**src/rtl/bumpy_hit_edge_detector.sv**
```systemverilog
// Per-frame Bumpy/brick overlap detector: counts overlap pixels and records which sprite edge bands were hit.
// Results publish one cycle after each startOfFrame and hold for the frame; no backpressure, one pixel per clk.
module bumpy_hit_edge_detector #(
   parameter int OBJECT_SIZE = 32,
   parameter int EDGE_WIDTH  = 4,
   parameter int MIN_HITS    = 2
) (
   input  logic               clk,
   input  logic               resetN,
   input  logic               startOfFrame,
   input  logic signed [10:0] pixelX,
   input  logic signed [10:0] pixelY,
   input  logic               bumpyDrawingRequest,
   input  logic               brickDrawingRequest,
   input  logic signed [10:0] topLeftX,
   input  logic signed [10:0] topLeftY,
   input  logic               EndGame,
   output logic               collision,
   output logic [3:0]         HitEdgeCode,
   output logic [7:0]         hitCount
);

   localparam logic signed [11:0] SZ   = 12'(OBJECT_SIZE);
   localparam logic signed [11:0] EW   = 12'(EDGE_WIDTH);
   localparam logic [8:0]         MINH = 9'(MIN_HITS);

   typedef enum logic {IDLE, ACCUM} state_t;

   state_t             state;
   logic [7:0]         counter;
   logic [3:0]         accum;
   logic signed [11:0] offX;
   logic signed [11:0] offY;
   logic               inX;
   logic               inY;
   logic               overlap;
   logic [3:0]         edge_bits;
   logic [7:0]         counter_inc;
   logic               qualifies;

   // 12-bit sign-extended subtraction so sprites near the screen edge never wrap
   assign offX = {pixelX[10], pixelX} - {topLeftX[10], topLeftX};
   assign offY = {pixelY[10], pixelY} - {topLeftY[10], topLeftY};
   assign inX  = (offX >= 12'sd0) && (offX < SZ);
   assign inY  = (offY >= 12'sd0) && (offY < SZ);

   assign overlap     = (state == ACCUM) && bumpyDrawingRequest && brickDrawingRequest;
   assign counter_inc = (counter == 8'hFF) ? counter : counter + 8'd1;
   assign qualifies   = {1'b0, counter} >= MINH;

   always_comb begin
      edge_bits = 4'b0000;
      if (inX && inY) begin
         edge_bits[0] = offY >= (SZ - EW);
         edge_bits[1] = offX >= (SZ - EW);
         edge_bits[2] = offY < EW;
         edge_bits[3] = offX < EW;
      end
   end

   always_ff @(posedge clk) begin
      if (!resetN || EndGame) begin
         state       <= IDLE;
         counter     <= 8'd0;
         accum       <= 4'b0000;
         collision   <= 1'b0;
         HitEdgeCode <= 4'b0000;
         hitCount    <= 8'd0;
      end else begin
         case (state)
            IDLE: begin
               if (startOfFrame)
                  state <= ACCUM;
            end
            ACCUM: begin
               if (startOfFrame) begin
                  collision   <= qualifies;
                  HitEdgeCode <= qualifies ? accum : 4'b0000;
                  hitCount    <= counter;
                  // a pixel landing on the frame boundary belongs to the new frame
                  counter     <= overlap ? 8'd1 : 8'd0;
                  accum       <= overlap ? edge_bits : 4'b0000;
               end else if (overlap) begin
                  counter <= counter_inc;
                  accum   <= accum | edge_bits;
               end
            end
            default: state <= IDLE;
         endcase
      end
   end

endmodule

```
**config.mk**
```make
export PLATFORM = asap7
export DESIGN_NAME = bumpy_hit_edge_detector
export DESIGN_NICKNAME = d
export VERILOG_FILES = /design/src/rtl/bumpy_hit_edge_detector.sv
export SDC_FILE = /design/constraint.sdc
export NUM_CORES = 1
export LEC_CHECK = 0
export BUFFER_PORTS_ARGS = -buffer_cell BUFx4_ASAP7_75t_R
export CORE_MARGIN = 2
export CORE_UTILIZATION = 40
export CORNER = TC
export CTS_CLUSTER_SIZE = 20
export DETAILED_ROUTE_END_ITERATION = 8
export GPL_TIMING_DRIVEN = 0
export HOLD_SLACK_MARGIN = 2.0
export SYNTH_ARGS = -nofsm -noshare
export SYNTH_HDL_FRONTEND = slang
export SYNTH_SLANG_ARGS = --single-unit
```
**constraint.sdc**
```tcl
# times in ps, capacitances in fF
create_clock -name clk -period 410 [get_ports clk]
set_clock_uncertainty 15 [all_clocks]
set_input_delay 102.5 -clock clk [delete_from_list [all_inputs] [get_ports clk]]
set_output_delay 102.5 -clock clk [all_outputs]
set_load 1 [all_outputs]
```
==> flow_summary.json, run 1 <==
{
  "hold_violations": 0,
  "period_share": 0.920,
  "end_kind": "flop",
  "power_mw": 0.197,
  "grt_start_max_net_pins": 15,
  "async_flop_share": 0,
  "ant_nets": 0,
  "regToRegStartpoint": "counter[0]$_SDFFE_PP0P_",
  "cap_viol_max_count": 0,
  "rsz0062_at_grt": "no",
  "required_ps": 435,
  "final_core_util": 0.511,
  "dp_cells": 425,
  "hold_class": "reg -> reg",
  "startpoint": "topLeftY[2]",
  "cts_resized": 0,
  "max-slew-margin-rel": 0.633,
  "path_max_fanout": 6,
  "p_per_area_nw_per_um2": 4520,
  "clkSinkCount": 26,
  "grt-ovfl-total": 0,
  "grt_pass1_vias": 2480,
  "clock_path_buffers": 2,
  "yosysTopAreaCell": "DFFHQNx1",
  "synth_top_area_frac": 0.216,
  "clk_transition_reported_paths_ps": 44,
  "worst_setup_path_start_kind": "input port",
  "dr.first_iter.drc_count": 59,
  "dieArea_um2": 178,
  "max_freq_mhz": 2650,
  "drc": 0,
  "detailed_place_hpwl_um": 593,
  "root_buffer": "BUFx2",
  "vias": 2591,
  "ys_seq_elements": 26,
  "synthTopCellsByArea": "DFFHQNx1 22%, XNOR2x2 9.6%, NAND2x1 7.0%",
  "timing.final.max_slew_violations": 0,
  "worst_slew_pin_slew_ps": 117,
  "m4_length_um": 65,
  "wl_m2_um": 296,
  "diodes": 0,
  "final-instance-count-excl-fill": 429,
  "io_buffers": 61,
  "wl_m3_um": 280,
  "dr.pass1.iters": 2,
  "netlist_area_um2": 35.1,
  "whs_ps": 37.0,
  "yosysMostFrequentCell": "INVx1",
  "post-route-min-period_ps": 377,
  "status": "completed",
  "leakage_nw": 37.6,
  "ys.flop_type": "DFFHQNx1",
  "crit_arrival_ps": 403,
  "clk_latency_ps": 51,
  "worstSetupPathType": "in -> reg",
  "grt_first_pass_wirelength_mm": 1.13,
  "cts-htree-levels": 1,
  "synthCells": 296,
  "hp-start": "HitEdgeCode[3]$_SDFFE_PP0P_",
  "core_um2": 85.3,
  "wl_per_cell_um": 1.59,
  "cts_setup_buffers": 0,
  "start_util": 0.411,
  "drive_gt1_frac": 0.449,
  "postCtsHoldBufs": 0,
  "numCtsBuffers": 3,
  "wl_um": 680,
  "yosysUniqueCellTypes": 37,
  "globalplace.congestion": 0.532,
  "setup_viol": 0,
  "fp.dieH_um": 13.4,
  "io_pins": 63,
  "setup-tns-final_ps": 0,
  "synth_nets": 346,
  "postSynthAreaPerCell_um2": 0.118,
  "vias_per_cell": 6.04,
  "cts_tree": "built",
  "synth_common_cells": "52 x INVx1, 28 x NAND2x1, 26 x DFFHQNx1",
  "yosys_warnings": 1,
  "track_usage": 0.0460,
  "area_delta_synth_final_pct": 24.4,
  "ys_seq_area_frac": 0.216,
  "nets": 412,
  "num_rows": 34,
  "ir_drop_mv": 1.12,
  "fp.dieW_um": 13.4
}
-- flip-flops by register name, summed over array words and instances, names as in the netlist --
name,count
counter,8
state,1
HitEdgeCode,4
hitCount,8
accum,4
collision,1
-- area by class of cell --
type                            count  area (µm²)
Buffer                              4       0.306
Sequential cell                    26        7.58
Multi-Input combinational cell    214        24.9
Inverter                           52        2.27
Clock buffer                        4       0.335
Tap cell                           68        1.98
Timing Repair Buffer               61        6.23
Fill cell                         500        41.7
-- layout by cell type (no fill, tap or decap) --
master / n
AND2x2: 7
AND2x4: 3
AND3x1: 11
AND4x1: 15
AND4x2: 1
AND5x1: 1
AO211x2: 2
AO21x1: 13
AO21x2: 6
AO221x1: 2
AO22x1: 1
AO31x2: 3
AO32x1: 3
AOI21x1: 6
AOI221x1: 2
AOI22x1: 2
BUFx2: 6
BUFx3: 1
BUFx4: 61
BUFx4f: 1
DFFHQNx1: 26
INVx1: 52
MAJx2: 11
NAND2x1: 28
NOR2x1: 10
NOR3x1: 1
OA211x2: 15
OA21x2: 6
OA22x2: 1
OAI21x1: 4
OAI22x1: 4
OR2x2: 8
OR2x4: 1
OR3x1: 9
OR4x1: 4
XNOR2x1: 3
XNOR2x2: 21
XOR2x1: 2
XOR2x2: 8
-- metal layers --
metal	up-vias	GRT usage	part of all wire
M1	1141	-	-
M3	108	0.0797	0.41
M4	28	0.0217	0.096
M6	0	0	0
M2	1314	0.106	0.44
M7	-	0	0
M5	0	0.0188	0.056
-- logic make-up after synthesis --
family / synth area share
xor+xnor: 0.158
fa+ha+maj: 0.0412
buf+inv: 0.0736
compound gates: 0.247
simple gates: 0.265
flops: 0.216
-- metrics by stage --
step	setup slack (ps)	area [µm²]
2_1_floorplan	24.3	35.1
3_3_place_gp	-24.0	43.3
5_1_grt	27.4	43.6
4_1_cts	34.0	43.6
3_5_place_dp	-23.3	43.3
6_report	32.9	43.6
-- where the power goes --
group          total [mW]  leakage (nW)  switching (mW)  internal [mW]
Combinational      0.0870          31.6          0.0383         0.0487
Clock              0.0345         0.341          0.0225         0.0120
Sequential         0.0753          5.70        0.000236         0.0751
-- path summary, 6_finish.rpt --
check                                                   end  slack (ps)  cells after the start
worst min-delay path            HitEdgeCode[3]$_SDFFE_PP0P_          37                      1
worst min register to register  HitEdgeCode[3]$_SDFFE_PP0P_          37                      1
worst max register to register      counter[5]$_SDFFE_PP0P_          67                      9
worst max-delay path                  accum[1]$_SDFFE_PP0P_          33                     10
-- worst max-delay path: stages --
cell and delay, ps:
BUFx4 27, INVx1 21, AO22x1 35, AO32x1 27
AO21x2 24, AO221x1 35, OA211x2 28, AND4x1 34
AND4x2 42, AO21x2 23
(Power assumes the default switching activity.)
==> inputs of run 2 (changes only) <==
ABC_AREA = 1   (was default)
CORE_UTILIZATION = 35   (was 40)
MAX_ROUTING_LAYER = M5   (was default)
==> run 2 against run 1 <==
Effect of this change: non-clock buffer count decreased by 1; worst setup slack improved by 42 ps; via count grew 10%; highest routed layer unchanged.
==> flow_summary.json, run 2 <==
{
  "hold_class": "reg -> reg",
  "postSynthAreaPerCell_um2": 0.107,
  "vias": 2855,
  "io_pins": 63,
  "netlist_area_um2": 39.0,
  "cpMaxStageDelayCell": "DFFHQNx1",
  "r2r_slack_ps": 75,
  "p_sw_frac": 0.356,
  "track_usage": 0.0537,
  "cts_setup_buffers": 0,
  "hp-start": "counter[6]$_SDFFE_PP0P_",
  "rsz0062_at_grt": "no",
  "worstSetupPathType": "reg -> reg",
  "post-route-min-period_ps": 335,
  "cts_tree": "built",
  "hold_violations": 0,
  "num_rows": 38,
  "grt_pass1_vias": 2803,
  "root_buffer": "BUFx2",
  "clock_path_buffers": 2,
  "setup-tns-final_ps": 0,
  "required_ps": 434,
  "seqPwrFrac": 0.362,
  "maxUsedRoutingLayer": "M5",
  "regToRegStartpoint": "counter[1]$_SDFFE_PP0P_",
  "grt_start_max_net_pins": 15,
  "reg_top3": "counter x8, hitCount x8",
  "fp.dieH_um": 14.6,
  "core_um2": 107,
  "path_max_fanout": 10,
  "ys_seq_elements": 26,
  "cap_viol_max_count": 0,
  "yosysUniqueCellTypes": 34,
  "min_to": "counter[6]$_SDFFE_PP0P_",
  "cpMostUsedCell": "AND3x2",
  "grt_first_pass_wirelength_mm": 1.20,
  "cts-htree-levels": 1,
  "synth_nets": 414,
  "status": "completed",
  "dr.first_iter.drc_count": 31,
  "max_freq_mhz": 2980,
  "timing.final.max_slew_violations": 0,
  "wl_m2_um": 282,
  "p_per_area_nw_per_um2": 4370,
  "start_util": 0.363,
  "period_share": 0.818,
  "wl_um": 719,
  "postCtsHoldBufs": 0,
  "ant_nets": 0,
  "crit_chain": "INVx2 > NAND2x1 > OR3x1 > NOR2x1 > AND3x2 > AND3x4 > NOR2x2 > AND3x2 > NAND2x1 > AND3x2",
  "p_switching_mw": 0.0742,
  "clkSinkCount": 26,
  "synth_top_area_frac": 0.194,
  "synthTopCellsByArea": "DFFHQNx1 19%, NOR2x1 10%, INVx1 8.7%",
  "drc": 0,
  "final_common_cell": "INVx1",
  "clk_transition_reported_paths_ps": 45,
  "drive_gt1_frac": 0.343,
  "io_buffers": 60,
  "most-common-layout-cells": "78 x INVx1, 60 x BUFx4, 45 x NOR2x1, 38 x NAND2x1",
  "clk_latency_ps": 51,
  "diodes": 0,
  "crit_family": "simple AND/OR/NAND/NOR gates",
  "setup_viol": 0,
  "fp.dieW_um": 14.6,
  "grt-ovfl-total": 0,
  "ys_seq_area_frac": 0.194,
  "worst_setup_path_start_kind": "flop",
  "ys.flop_type": "DFFHQNx1",
  "nets": 479,
  "clkPwrFrac": 0.166,
  "cts_resized": 0,
  "whs_path_depth": 1,
  "dr.pass1.iters": 2,
  "wl_m3_um": 317,
  "yosys_warnings": 1,
  "dieArea_um2": 212,
  "numCtsBuffers": 3,
  "leakage_nw": 40.6,
  "r2r_cells": 10,
  "cp.depth": 10,
  "crit_buf_inv": 1,
  "r2r-end": "counter[5]$_SDFFE_PP0P_",
  "final-instance-count-excl-fill": 504,
  "end_kind": "flop",
  "detailed_place_hpwl_um": 660,
  "max-slew-margin-rel": 0.786,
  "p_int_mw": 0.134,
  "vias_per_cell": 5.66,
  "m4_length_um": 63,
  "globalplace.congestion": 0.559,
  "ir_drop_mv": 2.06,
  "crit_arrival_ps": 360,
  "synth_common_cells": "78 x INVx1, 45 x NOR2x1, 38 x NAND2x1",
  "async_flop_share": 0,
  "yosysMostFrequentCell": "INVx1",
  "p_comb_frac": 0.472,
  "critPathMaxStageDelay_ps": 70,
  "worst_slew_pin_slew_ps": 68.3,
  "area_delta_synth_final_pct": 22.2,
  "wl_per_cell_um": 1.43,
  "synthCells": 364,
  "dp_cells": 500,
  "yosysTopAreaCell": "DFFHQNx1"
}
[run 2: changes by cell type in the layout (fill, tap and decap cells not counted), moves of 6 or more]
| cell | change |
|---|---|
| OA211x2 | -12 |
| INVx1 | +26 |
| OA21x2 | +15 |
| AND4x1 | -14 |
| XNOR2x2 | -11 |
| NOR2x1 | +35 |
| NAND2x1 | +10 |
| OAI21x1 | +20 |
| AOI21x1 | +20 |
| AO21x2 | -6 |
| MAJx2 | -9 |
| AND3x1 | -7 |
| XOR2x2 | +9 |
[run 2: per-layer routing]
| metal | GRT usage | up-vias |
|---|---|---|
| M1 | - | 1266 |
| M7 | - | - |
| M6 | - | 0 |
| M4 | 0.0193 | 34 |
| M5 | 0.0192 | 0 |
| M3 | 0.0770 | 98 |
| M2 | 0.0868 | 1457 |
[run 2: cell type report]
class                      count  area, µm²
timing repair buffer          60       6.12
buffer                         4      0.365
fill                         603       59.8
clock buffer                   4      0.335
sequential                    26       7.58
tap                           76       2.22
inverter                      81       3.59
multi-input combinational    253       27.5
[run 2: cells by family (layout without fill, tap and decap cells)]
| kind of cell | Yosys count | in the layout | synth area share |
|---|---|---|---|
| flip-flops | 26 | 26 | 0.194 |
| AND/OR/NAND/NOR | 126 | 126 | 0.301 |
| XOR/XNOR | 31 | 31 | 0.129 |
| buffers and inverters | 85 | 149 | 0.101 |
| adder cells (fa/ha/maj) | 2 | 2 | 0.00672 |
| AO/OA/AOI/OAI | 94 | 94 | 0.268 |
[run 2: worst max-delay path by stage]
stage                            startpoint  slack, ps                       to
finish              counter[1]$_SDFFE_PP0P_         75  counter[5]$_SDFFE_PP0P_
global route        counter[1]$_SDFFE_PP0P_         64  counter[5]$_SDFFE_PP0P_
CTS                 counter[1]$_SDFFE_PP0P_         75  counter[5]$_SDFFE_PP0P_
detailed placement              topLeftY[2]         29    accum[0]$_SDFFE_PP0P_
global placement                topLeftY[2]         31    accum[2]$_SDFFE_PP0P_
floorplan                         pixelY[2]         64    accum[2]$_SDFFE_PP0P_
[run 2: stage by stage]
stage	total power [mW]	setup WS [ps]	instance area, µm²	utilization	hold slack (ps)
floorplan	0.156	63.8	39.0	-	42.5
global placement	0.178	31.5	47.4	0.441	44.5
detailed placement	0.178	29.1	47.4	0.441	44.0
CTS	0.210	74.9	47.7	0.444	43.9
global route	0.217	64.3	47.7	0.444	48.0
finish	0.209	74.8	47.7	0.444	44.1
[run 2: power groups by stage]
stage	combinational (mW)	sequential, mW	clock [mW]
finish	0.0985	0.0755	0.0346
floorplan	0.0770	0.0790	0
global placement	0.0986	0.0790	0
CTS	0.0996	0.0755	0.0351
detailed placement	0.0995	0.0790	0
global route	0.104	0.0755	0.0371
==> inputs of run 3 (changes only) <==
clock period = 330 ps   (was 410 ps; I/O delays follow)
==> run 3 against run 2 <==
Effect of this change: critical endpoint unchanged; largest cell class unchanged; critical path type unchanged; first-iteration DRC count is 23% higher; non-clock buffer count is 5 higher; worst hold slack hardly changed.
==> flow_summary.json, run 3 (synthesis results as in run 2) <==
{
  "whs_ps": 44.1,
  "dp_cells": 500,
  "pre_cts_ws_ps": -30.9,
  "p_switching_mw": 0.0924,
  "detailed_place_hpwl_um": 660,
  "postCtsHoldBufs": 0,
  "num_rows": 38,
  "cap_viol_max_count": 0,
  "cts_tree": "built",
  "cts_setup_buffers": 2,
  "drc": 0,
  "clk_latency_ps": 51,
  "grt_start_max_net_pins": 15,
  "crit_arrival_ps": 344,
  "core_um2": 107,
  "worst_setup_path_start_kind": "flop",
  "diodes": 0,
  "clkPwrFrac": 0.166,
  "wl_per_cell_um": 1.42,
  "dieArea_um2": 212,
  "min_to": "counter[6]$_SDFFE_PP0P_",
  "regToRegStartpoint": "counter[0]$_SDFFE_PP0P_",
  "clkSinkCount": 26,
  "ant_nets": 0,
  "vias_per_cell": 5.57,
  "whs_path_depth": 1,
  "p_comb_frac": 0.474,
  "start_util": 0.363,
  "grt_pass1_vias": 2810,
  "hold_class": "reg -> reg",
  "fillers": 603,
  "cts_resized": 0,
  "fp.dieH_um": 14.6,
  "setup-tns-final_ps": 0,
  "dr.pass1.iters": 2,
  "worst_slew_pin_slew_ps": 68.8,
  "worstSetupPathType": "reg -> reg",
  "globalplace.congestion": 0.559,
  "grt_first_pass_wirelength_mm": 1.20,
  "io_pins": 63,
  "status": "completed",
  "timing.final.max_slew_violations": 0,
  "reg_top3": "counter x8, hitCount x8",
  "max_freq_mhz": 3130,
  "final-instance-count-excl-fill": 509,
  "r2r_cells": 10,
  "area_delta_synth_final_pct": 23.3,
  "final-seq-area_um2": 7.58,
  "grt-ovfl-total": 0,
  "fp.dieW_um": 14.6,
  "period_share": 0.968,
  "dr.first_iter.drc_count": 38,
  "hp-start": "counter[6]$_SDFFE_PP0P_",
  "clock_path_buffers": 2,
  "leakage_nw": 41.5,
  "p_per_area_nw_per_um2": 5400,
  "max-slew-margin-rel": 0.785,
  "cts-htree-levels": 1,
  "required_ps": 354,
  "r2r-end": "counter[5]$_SDFFE_PP0P_",
  "post-route-min-period_ps": 320,
  "drive_gt1_frac": 0.351,
  "p_int_mw": 0.168,
  "clk_transition_reported_paths_ps": 45,
  "seqPwrFrac": 0.361,
  "p_sw_frac": 0.355,
  "wl_um": 722,
  "most-common-layout-cells": "78 x INVx1, 60 x BUFx4, 45 x NOR2x1, 38 x NAND2x1",
  "ir_drop_mv": 2.57,
  "rsz0062_at_grt": "no",
  "path_max_fanout": 6,
  "vias": 2834,
  "hold_violations": 0,
  "root_buffer": "BUFx2",
  "multi_input_area_um2": 27.5,
  "end_kind": "flop",
  "setup_viol": 0,
  "r2r_slack_ps": 10,
  "final_common_cell": "INVx1",
  "worst_slack_ps": 10.5,
  "numCtsBuffers": 3,
  "io_buffers": 60,
  "nets": 484,
  "track_usage": 0.0539
}
-- run 3: worst max path at each step --
stage,depth (start not counted),from,slack (ps),to
after floorplan,12,pixelY[2],4,accum[2]$_SDFFE_PP0P_
after global placement,13,topLeftY[2],-29,accum[2]$_SDFFE_PP0P_
after detailed placement,13,topLeftY[2],-31,accum[0]$_SDFFE_PP0P_
after CTS,10,counter[1]$_SDFFE_PP0P_,1,counter[5]$_SDFFE_PP0P_
after global routing,10,counter[0]$_SDFFE_PP0P_,0.6,counter[5]$_SDFFE_PP0P_
final,10,counter[0]$_SDFFE_PP0P_,10,counter[5]$_SDFFE_PP0P_
-- run 3: worst max-delay path, stage by stage (launching register included) --
cell and delay, ps:
DFFHQNx1 65, INVx2 18, NAND2x1 13, OR3x1 33
NOR2x1 16, AND3x2 34, AND3x4 30, NOR2x2 15
AND3x2 24, NAND2x1 14, AND3x2 30
-- run 3: layer usage --
metal | GRT usage | vias up | wire (µm)
M5 | 0.0192 | 0 | 55
M3 | 0.0774 | 87 | 318
M2 | 0.0871 | 1437 | 285
M1 | - | 1276 | -
M6 | - | 0 | 0
M4 | 0.0193 | 34 | 62
M7 | - | - | 0
-- run 3: layout make-up --
class | instances | area share
multi-input combinational | 253 | 0.571
clock buffer | 4 | 0.00697
buffer | 4 | 0.00757
inverter | 81 | 0.0745
sequential | 26 | 0.157
tap | 76 | 0.0460
timing repair buffer | 65 | 0.136
-- run 3: stage by stage --
step | area (µm²) | util | power, mW
3_5_place_dp | 47.4 | 0.441 | 0.222
4_1_cts | 47.9 | 0.445 | 0.261
3_3_place_gp | 47.4 | 0.441 | 0.221
6_report | 48.1 | 0.448 | 0.260
5_1_grt | 48.1 | 0.448 | 0.270
2_1_floorplan | 39.0 | - | 0.194
-- run 3: power by group through the flow --
stage / Combinational (mW) / Clock [mW] / Sequential, mW
after floorplan: 0.0957 / 0 / 0.0981
after global placement: 0.122 / 0 / 0.0981
after detailed placement: 0.124 / 0 / 0.0982
after CTS: 0.124 / 0.0436 / 0.0937
after global routing: 0.130 / 0.0461 / 0.0938
final: 0.123 / 0.0431 / 0.0937
